--- src/rtl/ehl_gpio_pkg.sv ---
// rtl/ehl_gpio_pkg.sv - shared state encoding and helpers for the GPIO event queue
package ehl_gpio_pkg;

  typedef enum logic [2:0] {
    EVQ_IDLE     = 3'd0,
    EVQ_READ     = 3'd1,
    EVQ_CHECK    = 3'd2,
    EVQ_DISPATCH = 3'd3,
    EVQ_CLR      = 3'd4,
    EVQ_GUARD    = 3'd5
  } evq_state_t;

  function automatic int clog2(input int value);
    int r;
    r = 0;
    while ((1 << r) < value) r++;
    return r;
  endfunction

endpackage

--- src/rtl/ehl_gpio_prio_enc.sv ---
// rtl/ehl_gpio_prio_enc.sv - lowest-set-bit priority encoder, pin 0 has highest priority
module ehl_gpio_prio_enc import ehl_gpio_pkg::*; #(
  parameter int WIDTH = 32,
  localparam int IDXW = clog2(WIDTH)
) (
  input  logic [WIDTH-1:0] i_vec,
  output logic [IDXW-1:0]  o_idx,
  output logic [WIDTH-1:0] o_onehot,
  output logic             o_any,
  output logic             o_single
);

  always_comb begin
    o_idx = '0;
    // Scan downward so the lowest set bit is the last one written.
    for (int i = WIDTH - 1; i >= 0; i--) begin
      if (i_vec[i]) o_idx = i[IDXW-1:0];
    end
  end

  assign o_onehot = i_vec & (~i_vec + WIDTH'(1));
  assign o_any    = |i_vec;
  assign o_single = o_any && ((i_vec & (i_vec - WIDTH'(1))) == '0);

endmodule

--- src/rtl/ehl_gpio_evq.sv ---
// rtl/ehl_gpio_evq.sv - reads GIFR on interrupt, dispatches pending pins as events, clears each flag
module ehl_gpio_evq import ehl_gpio_pkg::*; #(
  parameter int         WIDTH        = 32,
  parameter logic [0:0] IFG_POLARITY = 1'b1,
  parameter int         READ_LATENCY = 0,
  localparam int        IDXW         = clog2(WIDTH)
) (
  input  logic             clk,
  input  logic             reset_n,
  input  logic             enable,
  input  logic             ifg,
  output logic             read_gifr,
  input  logic [WIDTH-1:0] data_out,
  output logic [WIDTH-1:0] clr_gifr,
  output logic             evt_valid,
  input  logic             evt_ready,
  output logic [IDXW-1:0]  evt_pin,
  output logic             evt_last,
  output logic             busy,
  output logic             spurious
);

  localparam logic RL_LAST = (READ_LATENCY != 0);

  evq_state_t       r_state;
  logic [WIDTH-1:0] r_pend;
  logic             r_wait;
  logic             r_read_gifr;
  logic [WIDTH-1:0] r_clr_gifr;
  logic             r_evt_valid;
  logic [IDXW-1:0]  r_evt_pin;
  logic             r_evt_last;
  logic             r_spurious;

  logic             w_irq_act;
  logic [IDXW-1:0]  w_idx;
  logic [WIDTH-1:0] w_onehot;
  logic             w_any;
  logic             w_single;

  assign w_irq_act = ~(ifg ^ IFG_POLARITY[0]);

  ehl_gpio_prio_enc #(.WIDTH(WIDTH)) u_prio_enc (
    .i_vec    (r_pend),
    .o_idx    (w_idx),
    .o_onehot (w_onehot),
    .o_any    (w_any),
    .o_single (w_single)
  );

  always_ff @(posedge clk or negedge reset_n) begin
    if (!reset_n) begin
      r_state     <= EVQ_IDLE;
      r_pend      <= '0;
      r_wait      <= 1'b0;
      r_read_gifr <= 1'b0;
      r_clr_gifr  <= '0;
      r_evt_valid <= 1'b0;
      r_evt_pin   <= '0;
      r_evt_last  <= 1'b0;
      r_spurious  <= 1'b0;
    end else begin
      case (r_state)
        EVQ_IDLE: begin
          if (enable && w_irq_act) begin
            r_state     <= EVQ_READ;
            r_read_gifr <= 1'b1;
            r_wait      <= 1'b0;
          end
        end
        EVQ_READ: begin
          if (r_wait == RL_LAST) begin
            r_pend      <= data_out;
            r_read_gifr <= 1'b0;
            r_state     <= EVQ_CHECK;
          end else begin
            r_wait <= 1'b1;
          end
        end
        EVQ_CHECK: begin
          if (!w_any) begin
            r_spurious <= 1'b1;
            r_state    <= EVQ_GUARD;
          end else begin
            r_evt_valid <= 1'b1;
            r_evt_pin   <= w_idx;
            r_evt_last  <= w_single;
            r_state     <= EVQ_DISPATCH;
          end
        end
        EVQ_DISPATCH: begin
          if (evt_ready) begin
            r_evt_valid <= 1'b0;
            r_clr_gifr  <= w_onehot;
            r_pend      <= r_pend & ~w_onehot;
            r_state     <= EVQ_CLR;
          end
        end
        EVQ_CLR: begin
          // r_pend already has the serviced bit removed here.
          r_clr_gifr <= '0;
          if (w_any) begin
            r_evt_valid <= 1'b1;
            r_evt_pin   <= w_idx;
            r_evt_last  <= w_single;
            r_state     <= EVQ_DISPATCH;
          end else begin
            r_state <= EVQ_GUARD;
          end
        end
        EVQ_GUARD: begin
          r_spurious <= 1'b0;
          r_state    <= EVQ_IDLE;
        end
        default: r_state <= EVQ_IDLE;
      endcase
    end
  end

  assign read_gifr = r_read_gifr;
  assign clr_gifr  = r_clr_gifr;
  assign evt_valid = r_evt_valid;
  assign evt_pin   = r_evt_pin;
  assign evt_last  = r_evt_last;
  assign spurious  = r_spurious;
  assign busy      = (r_state != EVQ_IDLE);

endmodule
--- config.mk ---
export PLATFORM = ihp-sg13g2
export DESIGN_NAME = ehl_gpio_evq
export DESIGN_NICKNAME = d
export VERILOG_FILES = /design/src/rtl/ehl_gpio_pkg.sv /design/src/rtl/ehl_gpio_prio_enc.sv /design/src/rtl/ehl_gpio_evq.sv
export SDC_FILE = /design/constraint.sdc
export NUM_CORES = 1
export LEC_CHECK = 0
export BUFFER_PORTS_ARGS = -buffer_cell sg13g2_buf_4
export CAP_MARGIN = 40
export CORE_MARGIN = 25
export CORE_UTILIZATION = 49
export DETAILED_ROUTE_END_ITERATION = 12
export GPL_TIMING_DRIVEN = 1
export PLACE_DENSITY_LB_ADDON = 0.3
export SYNTH_ARGS = -nofsm -noshare
export SYNTH_HDL_FRONTEND = slang
export SYNTH_SLANG_ARGS = --single-unit
export TNS_END_PERCENT = 50
--- constraint.sdc ---
create_clock -name clk -period 1.8 [get_ports clk]
set_input_delay 0 -clock clk [delete_from_list [all_inputs] [get_ports clk]]
set_output_delay 0 -clock clk [all_outputs]
set_load 0.005 [all_outputs]
==> results of run 1 <==
==> power by group through the flow <==
stage                     clock network, W  logic, W  registers (W)
after floorplan                          0   0.00177        0.00310
after global placement                   0   0.00228        0.00332
after detailed placement                 0   0.00232        0.00334
after CTS                          0.00116   0.00240        0.00332
after global routing               0.00122   0.00272        0.00338
final                              0.00113   0.00243        0.00333
==> registers in the layout (all words and copies together), names as in the netlist <==
register	cells
clr_gifr	32
r_pend	32
evt_pin	5
r_state	3
evt_last	1
evt_valid	1
read_gifr	1
spurious	1
==> metal layers <==
| metal | vias up | global-route usage (%) |
|---|---|---|
| Metal1 | 2106 | - |
| Metal2 | 1946 | 20.2 |
| Metal3 | 132 | 12.3 |
| Metal4 | 6 | 0.0289 |
| Metal5 | - | 0 |
==> path summary, 6_finish.rpt <==
kind	cells past startpoint	start	slack, ps	end
worst max-delay path	7	r_pend[17]$_DFFE_PN0P_	180	evt_last$_DFFE_PN0P_
worst min-delay path	2	reset_n	220	clr_gifr[20]$_DFFE_PN0P_
worst max register to register	7	r_pend[17]$_DFFE_PN0P_	180	evt_last$_DFFE_PN0P_
worst min register to register	2	clr_gifr[10]$_DFFE_PN0P_	280	clr_gifr[10]$_DFFE_PN0P_
max in group asynchronous	5	reset_n	980	r_pend[31]$_DFFE_PN0P_
min in group clk	4	data_out[0]	220	r_pend[0]$_DFFE_PN0P_
==> logic make-up after synthesis <==
logic type | synth area share [%]
AND/OR/NAND/NOR | 21.2
AO/OA/AOI/OAI | 19.4
buffers and inverters | 10.5
flip-flops | 48.6
multiplexers | 0.237
==> timing repair <==
item,CTS,global route
setup buffers,0,2
hold buffers,37,0
hold endpoints to repair,41,0
gates resized for setup,0,1
endpoints found under the setup margin,0,16
==> final cells by class <==
| cell class | instances | area, um^2 | share of cell area (%) |
|---|---|---|---|
| inverters | 65 | 354 | 3.62 |
| flip-flops and latches | 76 | 3720 | 38.1 |
| clock inverters | 4 | 21.8 | 0.223 |
| clock buffers | 17 | 392 | 4.01 |
| repair buffers | 168 | 2140 | 21.9 |
| multi-input cells | 334 | 3140 | 32.1 |
==> layout by cell type (no fill, tap or decap), drive strengths merged <==
cell and instances:
buf 148, dfrbpq 76, inv 69, o21ai 58, nand2 54, a22oi 50
dlygate4sd3 37, nor2 32, a21oi 27, nand2b 19, nor3 17, nand3 16
nor2b 11, or2 10, a21o 9, nor4 9, and2 7, nand4 4
or3 4, a221oi 4, or4 2, mux2 1
==> stage by stage <==
stage | hold slack (ps) | total power [W] | setup WS [ps]
final | 222 | 0.00689 | 179
after global routing | 189 | 0.00732 | 24.6
after CTS | 200 | 0.00688 | 26.2
after detailed placement | 176 | 0.00566 | 36.3
after global placement | 168 | 0.00560 | 120
after floorplan | 97.0 | 0.00488 | 279
==> worst register-to-register path, stage delays in order (launching register included) <==
cell and delay (ps):
dfrbpq_1 230, or4_1 270, nand2b_1 250, or2_1 220, or2_1 130, a221oi_1 150, nand4_1 140, o21ai_1 100
==> results.sh, run 1 <==
export IMPL_wl_metal2_mm=8.96
export IMPL_die_area_um2=30600
export IMPL_worst_path_max_delay_cell="or4_1"
export IMPL_antenna_found_initial=0
export IMPL_metal4RoutedLength_um=718
export IMPL_startpoint_type="flop"
export IMPL_htree_levels=4
export IMPL_setup_violations=0
export IMPL_fin_area_um2=9770
export IMPL_pin_count=79
export IMPL_viasPerCell=6.31
export IMPL_diodes=0
export IMPL_rsz0062_at_grt="false"
export IMPL_yosys_top_cells_area="dfrbpq_1 (49%), a22oi_1 (7.1%), o21ai_1 (6.9%), nand2_1 (5.1%), inv_1 (4.6%)"
export IMPL_hp_class="primary input to asynchronous set/reset pin"
export IMPL_dp_hpwl_mm=13.4
export IMPL_rows=32
export IMPL_cts_buffers=17
export IMPL_yosysTopAreaCell="dfrbpq_1"
export IMPL_drv_fanout=1
export IMPL_p_seq_share_pct=48.3
export IMPL_die_w_um=175
export IMPL_cp_top_family="simple AND/OR/NAND/NOR gates"
export IMPL_grt_max_degree=17
export IMPL_synth_cells=529
export IMPL_dp_cells=604
export IMPL_relSlewSlack_pct=86.5
export IMPL_cpMostUsedCell="or2_1"
export IMPL_cts_tree="done"
export IMPL_cp_arrival_ps=1830
export IMPL_grtUsageTotal_pct=7.90
export IMPL_crit_fanout=8
export IMPL_clkTransAtPathRegs_ps=30
export IMPL_dr_max_layer_used="Metal5"
export IMPL_failed_checks="max-fanout violations"
export IMPL_netSwitchingFraction_pct=32.1
export IMPL_port_buffer_count=78
export IMPL_layout_drive_gt1_share_pct=16.6
export IMPL_ant_nets=0
export IMPL_path_buf_inv=0
export IMPL_taps=0
export IMPL_critPathRequiredTime_ps=2000
export IMPL_clock_latency_ps=340
export IMPL_fin_crit_ps=1620
export IMPL_synth_ff_type="dfrbpq_1"
export IMPL_synth_warnings=1
export IMPL_gp_congestion=0.519
export IMPL_switching_power_w=0.00221
export IMPL_leakage_nw=394
export IMPL_synth_seq_cells=76
export IMPL_synthTopCellsByCount="dfrbpq_1 (76), inv_1 (65), o21ai_1 (58), nand2_1 (54), a22oi_1 (50)"
export IMPL_avgSynthCellArea_um2=14.5
export IMPL_maxCapViolCount=0
export IMPL_run_status="finished with violations"
export IMPL_max_clock_freq_mhz=617
export IMPL_grt_pass1_vias=4263
export IMPL_wl_metal3_mm=7.65
export IMPL_synth_top_area_share_pct=48.6
export IMPL_critical_path_cell_chain="or4_1, nand2b_1, or2_1, or2_1, a221oi_1, nand4_1, o21ai_1"
export IMPL_start_util_pct=50.9
export IMPL_drt_initial_drc_count=340
export IMPL_power_frac_clock_pct=16.4
export IMPL_synth_cell_types=25
export IMPL_finalClockSkew_ps=6.76
export IMPL_crit_type="flop to flop"
export IMPL_vias=4190
export IMPL_grt_ovfl_total=0
export IMPL_wirelength_mm=17.4
export IMPL_yosysMostFrequentCell="dfrbpq_1"
export IMPL_maxSlewViolCount=0
export IMPL_drt_pre_antenna_iters=4
export IMPL_synth_cell_area_um2=7650
export IMPL_p_comb_share_pct=35.3
export IMPL_p_int_w=0.00468
export IMPL_hold_viol=0
export IMPL_ys_seq_area_share_pct=48.6
export IMPL_critPathCaptureType="flop"
export IMPL_root_buffer="buf_4"
export IMPL_period_share_pct=90.0
export IMPL_worst_pin_slew_ps=338
export IMPL_area_delta_synth_final_pct=27.6
export IMPL_grt_pass1_wl_mm=28.0
export IMPL_wire_per_inst_um=26.2
export IMPL_placed_area_um2=8730
export IMPL_fillers=783
export IMPL_vdd_drop_max_mv=10.9
export IMPL_clock_sinks=76
export IMPL_postLayoutCoreUtil_pct=65.0
export IMPL_fin_nets=699
export IMPL_finalNonFillerCells=664
export IMPL_die_y_um=175
export IMPL_final_setup_tns_ps=0
export IMPL_synth_fp_nets=566
export IMPL_power_density_nw_per_um2=705
export IMPL_cts_buffer_depth=2
export IMPL_drc=0
export IMPL_cpPeakStageDelay_ps=270
export IMPL_core_um2=15000
Note: power is estimated with default switching activity, not from simulation.
==> run 2: changes to the inputs <==
--- a/config.mk
+++ b/config.mk
@@ -7,11 +7,13 @@
 export LEC_CHECK = 0
 export BUFFER_PORTS_ARGS = -buffer_cell sg13g2_buf_4
 export CAP_MARGIN = 40
+export CELL_PAD_IN_SITES_DETAIL_PLACEMENT = 0
+export CELL_PAD_IN_SITES_GLOBAL_PLACEMENT = 1
 export CORE_MARGIN = 25
-export CORE_UTILIZATION = 49
+export CORE_UTILIZATION = 44
 export DETAILED_ROUTE_END_ITERATION = 12
 export GPL_TIMING_DRIVEN = 1
-export PLACE_DENSITY_LB_ADDON = 0.3
+export PLACE_DENSITY_LB_ADDON = 0.1
 export SYNTH_ARGS = -nofsm -noshare
 export SYNTH_HDL_FRONTEND = slang
 export SYNTH_SLANG_ARGS = --single-unit
==> results.sh, run 2 (synthesized netlist as in run 1, its figures left out) <==
export IMPL_run_status="finished with violations"
export IMPL_failed_checks="max-fanout violations"
export IMPL_start_util_pct=45.5
export IMPL_diodes=0
export IMPL_port_buffer_count=78
export IMPL_htree_levels=4
export IMPL_drt_initial_drc_count=226
export IMPL_total_power_w=0.00689
export IMPL_power_frac_clock_pct=16.5
export IMPL_maxCapViolCount=0
export IMPL_die_area_um2=33100
export IMPL_switching_power_w=0.00221
export IMPL_max_clock_freq_mhz=621
export IMPL_finalClockSkew_ps=4.75
export IMPL_mostFrequentLayoutCells="buf_4 (80), dfrbpq_1 (76), inv_1 (69), o21ai_1 (58), nand2_1 (54)"
export IMPL_busiest_layer="Metal2"
export IMPL_crit_type="flop to flop"
export IMPL_pre_cts_slack_ps=155
export IMPL_core_um2=16800
export IMPL_die_w_um=182
export IMPL_fin_nets=700
export IMPL_vdd_drop_max_mv=5.16
export IMPL_startpoint_type="flop"
export IMPL_p_seq_share_pct=48.2
export IMPL_clock_sinks=76
export IMPL_cts_setup_buffers=0
export IMPL_vias=4110
export IMPL_grtUsageTotal_pct=7.35
export IMPL_fin_crit_ps=1610
export IMPL_setup_violations=0
export IMPL_clock_latency_ps=330
export IMPL_drv_fanout=1
export IMPL_fillers=976
export IMPL_drt_pre_antenna_iters=5
export IMPL_use_metal3_pct=11.2
export IMPL_setup_ws_ps=189
export IMPL_relSlewSlack_pct=88.8
export IMPL_rows=34
export IMPL_use_metal4_pct=0.0941
export IMPL_cp_arrival_ps=1810
export IMPL_p_int_w=0.00467
export IMPL_cts_buffer_depth=2
export IMPL_hold_viol=0
export IMPL_layout_drive_gt1_share_pct=15.6
export IMPL_wirelength_mm=17.7
export IMPL_pin_count=79
export IMPL_root_buffer="buf_4"
export IMPL_critPathRequiredTime_ps=2000
export IMPL_metal4RoutedLength_um=658
export IMPL_final_setup_tns_ps=0
export IMPL_drc=0
export IMPL_netSwitchingFraction_pct=32.1
export IMPL_hp_class="primary input to flop"
export IMPL_antenna_found_initial=0
export IMPL_area_delta_synth_final_pct=27.6
export IMPL_worst_pin_slew_ps=281
export IMPL_gp_congestion=0.507
export IMPL_cts_buffers=17
export IMPL_grt_util_metal2_pct=19.0
export IMPL_period_share_pct=89.5
export IMPL_grt_ovfl_total=0
export IMPL_viasPerCell=6.18
export IMPL_clkTransAtPathRegs_ps=30
export IMPL_critPathCaptureType="flop"
export IMPL_die_y_um=182
export IMPL_grt_pass1_wl_mm=28.0
export IMPL_regArea_um2=3720
export IMPL_grt_pass1_vias=4182
export IMPL_dp_hpwl_mm=13.9
export IMPL_grt_max_degree=17
export IMPL_taps=0
export IMPL_wire_per_inst_um=26.6
export IMPL_cts_tree="done"
export IMPL_maxSlewViolCount=0
export IMPL_layout_commonest_cell="buf_4"
export IMPL_postLayoutCoreUtil_pct=58.0
export IMPL_multi_input_comb_area_um2=3140
export IMPL_wl_metal3_mm=7.74
export IMPL_rsz0062_at_grt="false"
export IMPL_ant_nets=0
export IMPL_p_comb_share_pct=35.2
export IMPL_power_density_nw_per_um2=705
export IMPL_wl_metal2_mm=9.26
export IMPL_leakage_nw=500
export IMPL_crit_fanout=8
run 2: changes by cell type in the layout (fill, tap and decap cells not counted), sizes merged:
cell,previous run,this run
buf,148,149
run 2: worst paths after layout:
kind                                          from                 endpoint  slack, ps  cells after the start
hold reg to reg            clr_gifr[5]$_DFFE_PN0P_  clr_gifr[5]$_DFFE_PN0P_        290                      2
setup / recovery            r_pend[11]$_DFFE_PN0P_     evt_last$_DFFE_PN0P_        190                      9
setup reg to reg            r_pend[11]$_DFFE_PN0P_     evt_last$_DFFE_PN0P_        190                      9
hold / removal                         data_out[0]    r_pend[0]$_DFFE_PN0P_        230                      4
max in group asynchronous                  reset_n  clr_gifr[3]$_DFFE_PN0P_       1000                      4
min in group asynchronous                  reset_n   r_pend[14]$_DFFE_PN0P_        360                      3
run 2: final cells by class:
| type | count | area share [%] |
|---|---|---|
| inverter | 65 | 3.62 |
| sequential | 76 | 38.1 |
| clock buffer | 17 | 4.01 |
| timing repair buffer | 169 | 21.9 |
| clock inverter | 4 | 0.223 |
| multi-input combinational | 334 | 32.1 |
run 2: critical path, stage by stage, from the launching register on:
cell and delay [ps]:
dfrbpq_1 260, nor4_2 170, nand4_1 130, buf_1 170, buf_1 180, a22oi_1 120, nand3_1 100, nor3_1 100
nand4_1 140, o21ai_1 110
run 2: power groups by stage:
| stage | logic, W | clock network, W | registers (W) |
|---|---|---|---|
| 5_1_grt | 0.00274 | 0.00123 | 0.00338 |
| 2_1_floorplan | 0.00177 | 0 | 0.00310 |
| 3_3_place_gp | 0.00235 | 0 | 0.00333 |
| 3_5_place_dp | 0.00236 | 0 | 0.00334 |
| 6_report | 0.00243 | 0.00114 | 0.00332 |
| 4_1_cts | 0.00244 | 0.00117 | 0.00332 |
run 2: per-stage QoR:
step	std cells	area (um^2)	hold WS (ps)
3_3_place_gp	607	8740	168
5_1_grt	665	9770	217
3_5_place_dp	607	8740	177
4_1_cts	665	9760	211
6_report	665	9770	229
2_1_floorplan	529	7650	97.0
run 2: routing by layer:
| layer | share of wire, % | up-vias |
|---|---|---|
| Metal4 | 3.7 | 2 |
| Metal1 | - | 2105 |
| Metal3 | 44 | 110 |
| Metal5 | 0.085 | - |
| Metal2 | 52 | 1893 |
run 2: repair_timing:
item,4_1_cts,5_1_grt
hold buffers,37,0
setup endpoints to repair,0,1
resized for setup,0,1
endpoints found under the hold margin,37,0
==> run 3: changes to the inputs <==
--- a/config.mk
+++ b/config.mk
@@ -5,15 +5,15 @@
 export SDC_FILE = /design/constraint.sdc
 export NUM_CORES = 1
 export LEC_CHECK = 0
+export ABC_AREA = 1
 export BUFFER_PORTS_ARGS = -buffer_cell sg13g2_buf_4
 export CAP_MARGIN = 40
-export CELL_PAD_IN_SITES_DETAIL_PLACEMENT = 0
-export CELL_PAD_IN_SITES_GLOBAL_PLACEMENT = 1
 export CORE_MARGIN = 25
-export CORE_UTILIZATION = 44
+export CORE_UTILIZATION = 49
 export DETAILED_ROUTE_END_ITERATION = 12
 export GPL_TIMING_DRIVEN = 1
-export PLACE_DENSITY_LB_ADDON = 0.1
+export PLACE_DENSITY = 0.73
+export SLEW_MARGIN = 20
 export SYNTH_ARGS = -nofsm -noshare
 export SYNTH_HDL_FRONTEND = slang
 export SYNTH_SLANG_ARGS = --single-unit
==> results.sh, run 3 <==
export IMPL_ys_seq_area_share_pct=50.3
export IMPL_placed_area_um2=8790
export IMPL_layout_commonest_cell="nand2_1"
export IMPL_synth_fp_nets=558
export IMPL_cts_buffer_depth=2
export IMPL_cpMostUsedCell="nor2_2"
export IMPL_yosysTopAreaCell="dfrbpq_1"
export IMPL_htree_levels=4
export IMPL_yosys_top_cells_area="dfrbpq_1 (50%), nand2_1 (8.4%), o21ai_1 (5.8%), a21oi_1 (5.4%), inv_1 (4.9%)"
export IMPL_layout_drive_gt1_share_pct=19.4
export IMPL_viasPerCell=6.05
export IMPL_crit_type="flop to flop"
export IMPL_dp_hpwl_mm=14.1
export IMPL_drc=0
export IMPL_synth_cells=521
export IMPL_synthTopCellsByCount="nand2_1 (86), dfrbpq_1 (76), inv_1 (66), nor2_1 (49), o21ai_1 (47)"
export IMPL_area_delta_synth_final_pct=35.1
export IMPL_grt_pass1_wl_mm=28.5
export IMPL_hold_viol=0
export IMPL_crit_path_start="r_pend[0]$_DFFE_PN0P_"
export IMPL_path_buf_inv=5
export IMPL_failed_checks="max-fanout violations, negative setup slack"
export IMPL_synth_seq_cells=76
export IMPL_rows=32
export IMPL_diodes=0
export IMPL_worst_pin_slew_ps=274
export IMPL_hp_class="primary input to asynchronous set/reset pin"
export IMPL_power_density_nw_per_um2=674
export IMPL_leakage_nw=372
export IMPL_synth_warnings=1
export IMPL_synth_cell_types=24
export IMPL_grt_pass1_vias=4397
export IMPL_critPathCaptureType="flop"
export IMPL_taps=0
export IMPL_relSlewSlack_pct=89.1
export IMPL_port_buffer_count=78
export IMPL_grt_ovfl_total=0
export IMPL_root_buffer="buf_4"
export IMPL_fin_nets=748
export IMPL_mostFrequentLayoutCells="nand2_1 (86), buf_4 (79), dfrbpq_1 (71), buf_1 (70), inv_1 (69)"
export IMPL_max_clock_freq_mhz=554
export IMPL_grt_max_degree=17
export IMPL_fin_area_um2=9990
export IMPL_maxCapViolCount=0
export IMPL_synth_ff_type="dfrbpq_1"
export IMPL_die_w_um=173
export IMPL_die_y_um=173
export IMPL_wirelength_mm=18.3
export IMPL_rsz0062_at_grt="true"
export IMPL_run_status="finished with violations"
export IMPL_cp_arrival_ps=2000
export IMPL_cp_top_family="simple AND/OR/NAND/NOR gates"
export IMPL_avgSynthCellArea_um2=14.2
export IMPL_vias=4316
export IMPL_rr_startpoint="r_pend[0]$_DFFE_PN0P_"
export IMPL_critPathRequiredTime_ps=2000
export IMPL_die_area_um2=29900
export IMPL_finalClockSkew_ps=7.67
export IMPL_wire_per_inst_um=25.7
export IMPL_start_util_pct=50.0
export IMPL_fin_crit_ps=1800
export IMPL_grtUsageTotal_pct=8.23
export IMPL_core_um2=14800
export IMPL_clock_latency_ps=340
export IMPL_setup_ws_ps=-3.79
export IMPL_drt_pre_antenna_iters=4
export IMPL_maxSlewViolCount=0
export IMPL_yosysMostFrequentCell="nand2_1"
export IMPL_cp_depth=18
export IMPL_pin_count=79
export IMPL_clkTransAtPathRegs_ps=30
export IMPL_cpPeakStageDelay_ps=190
export IMPL_drt_initial_drc_count=276
export IMPL_period_share_pct=100
export IMPL_postLayoutCoreUtil_pct=67.5
export IMPL_vdd_drop_max_mv=11.4
export IMPL_ant_nets=0
export IMPL_synth_top_area_share_pct=50.3
export IMPL_synth_cell_area_um2=7400
export IMPL_antenna_found_initial=0
export IMPL_gp_congestion=0.536
export IMPL_reg2reg_depth=18
export IMPL_drv_fanout=1
export IMPL_clock_sinks=76
export IMPL_worst_path_max_delay_cell="dfrbpq_2"
export IMPL_cts_tree="done"
export IMPL_startpoint_type="flop"
export IMPL_setup_violations=1
export IMPL_cts_buffers=17
export IMPL_critical_path_cell_chain="nor2_2, inv_4, nor2_2, inv_4, nor2_2, nand2_2, nor2_2, inv_4, nor2_2, nand2_2, nor2_2, buf_1, nand3_1, nand2_1, inv_1, nor4_2, nand4_1, o21ai_1"
export IMPL_crit_fanout=4
export IMPL_fillers=733
-- run 3: cell count changes after synthesis, sizes merged, moves of 10 or more --
| cell | change |
|---|---|
| nand2 | +37 |
| a21oi | +17 |
| or2 | -10 |
| nand2b | -15 |
| inv | +13 |
| buf | -35 |
| a22oi | -29 |
| nor2 | +26 |
| o21ai | -11 |
-- run 3: path summary, 6_finish.rpt --
check | slack, ps | endpoint
hold / removal | 50 | clr_gifr[7]$_DFFE_PN0P_
setup reg to reg | -4 | evt_last$_DFFE_PN0P_
min in group clk | 230 | r_pend[0]$_DFFE_PN0P_
setup / recovery | -4 | evt_last$_DFFE_PN0P_
hold reg to reg | 290 | clr_gifr[3]$_DFFE_PN0P_
max in group asynchronous | 1340 | r_pend[20]$_DFFE_PN0P_
-- run 3: cells by family (layout without fill, tap and decap cells) --
| kind of cell | after synthesis | in the layout | share of synthesized area, % |
|---|---|---|---|
| compound gates | 128 | 128 | 17.0 |
| buf+inv | 97 | 289 | 8.05 |
| flops | 76 | 76 | 50.3 |
| simple gates | 220 | 220 | 24.6 |
-- run 3: through the flow --
| step | cells | hold WS, ps | worst slack, ps | power [W] | setup TNS (ps) |
|---|---|---|---|---|---|
| global route | 713 | 31.3 | -146 | 0.00712 | -153 |
| detailed placement | 634 | 172 | -22.1 | 0.00544 | -22.1 |
| CTS | 705 | 33.1 | 3.40 | 0.00668 | 0 |
| floorplan | 521 | 97.0 | 147 | 0.00459 | 0 |
| global placement | 634 | 173 | 82.1 | 0.00542 | 0 |
| finish | 713 | 47.9 | -3.79 | 0.00674 | -3.79 |
-- run 3: per-layer routing --
layer,wire length (um),global-route usage (%)
Metal2,9340,20.6
Metal3,8130,13.0
Metal4,873,0.220
Metal5,0,0
-- run 3: where the power goes --
part	internal [W]	switching (W)	total, W
Sequential	0.00302	0.000239	0.00326
Combinational	0.000887	0.00147	0.00236
Clock	0.000676	0.000444	0.00112
Total	0.00458	0.00215	0.00674
-- run 3: final cells by class --
type	count	area, um^2	share of cell area [%]
Inverter	78	459	4.59
Multi-Input combinational cell	348	3100	31.0
Clock inverter	4	21.8	0.218
Sequential cell	76	3730	37.3
Timing Repair Buffer	190	2290	22.9
Clock buffer	17	392	3.92
-- run 3: repair_timing --
item | 4_1_cts | 5_1_grt
endpoints found under the setup margin | 1 | 9
endpoints found under the hold margin | 36 | 0
gates resized for setup | 5 | 8
setup buffers | 13 | 8
pin swaps | 10 | 7
hold buffers | 37 | 0
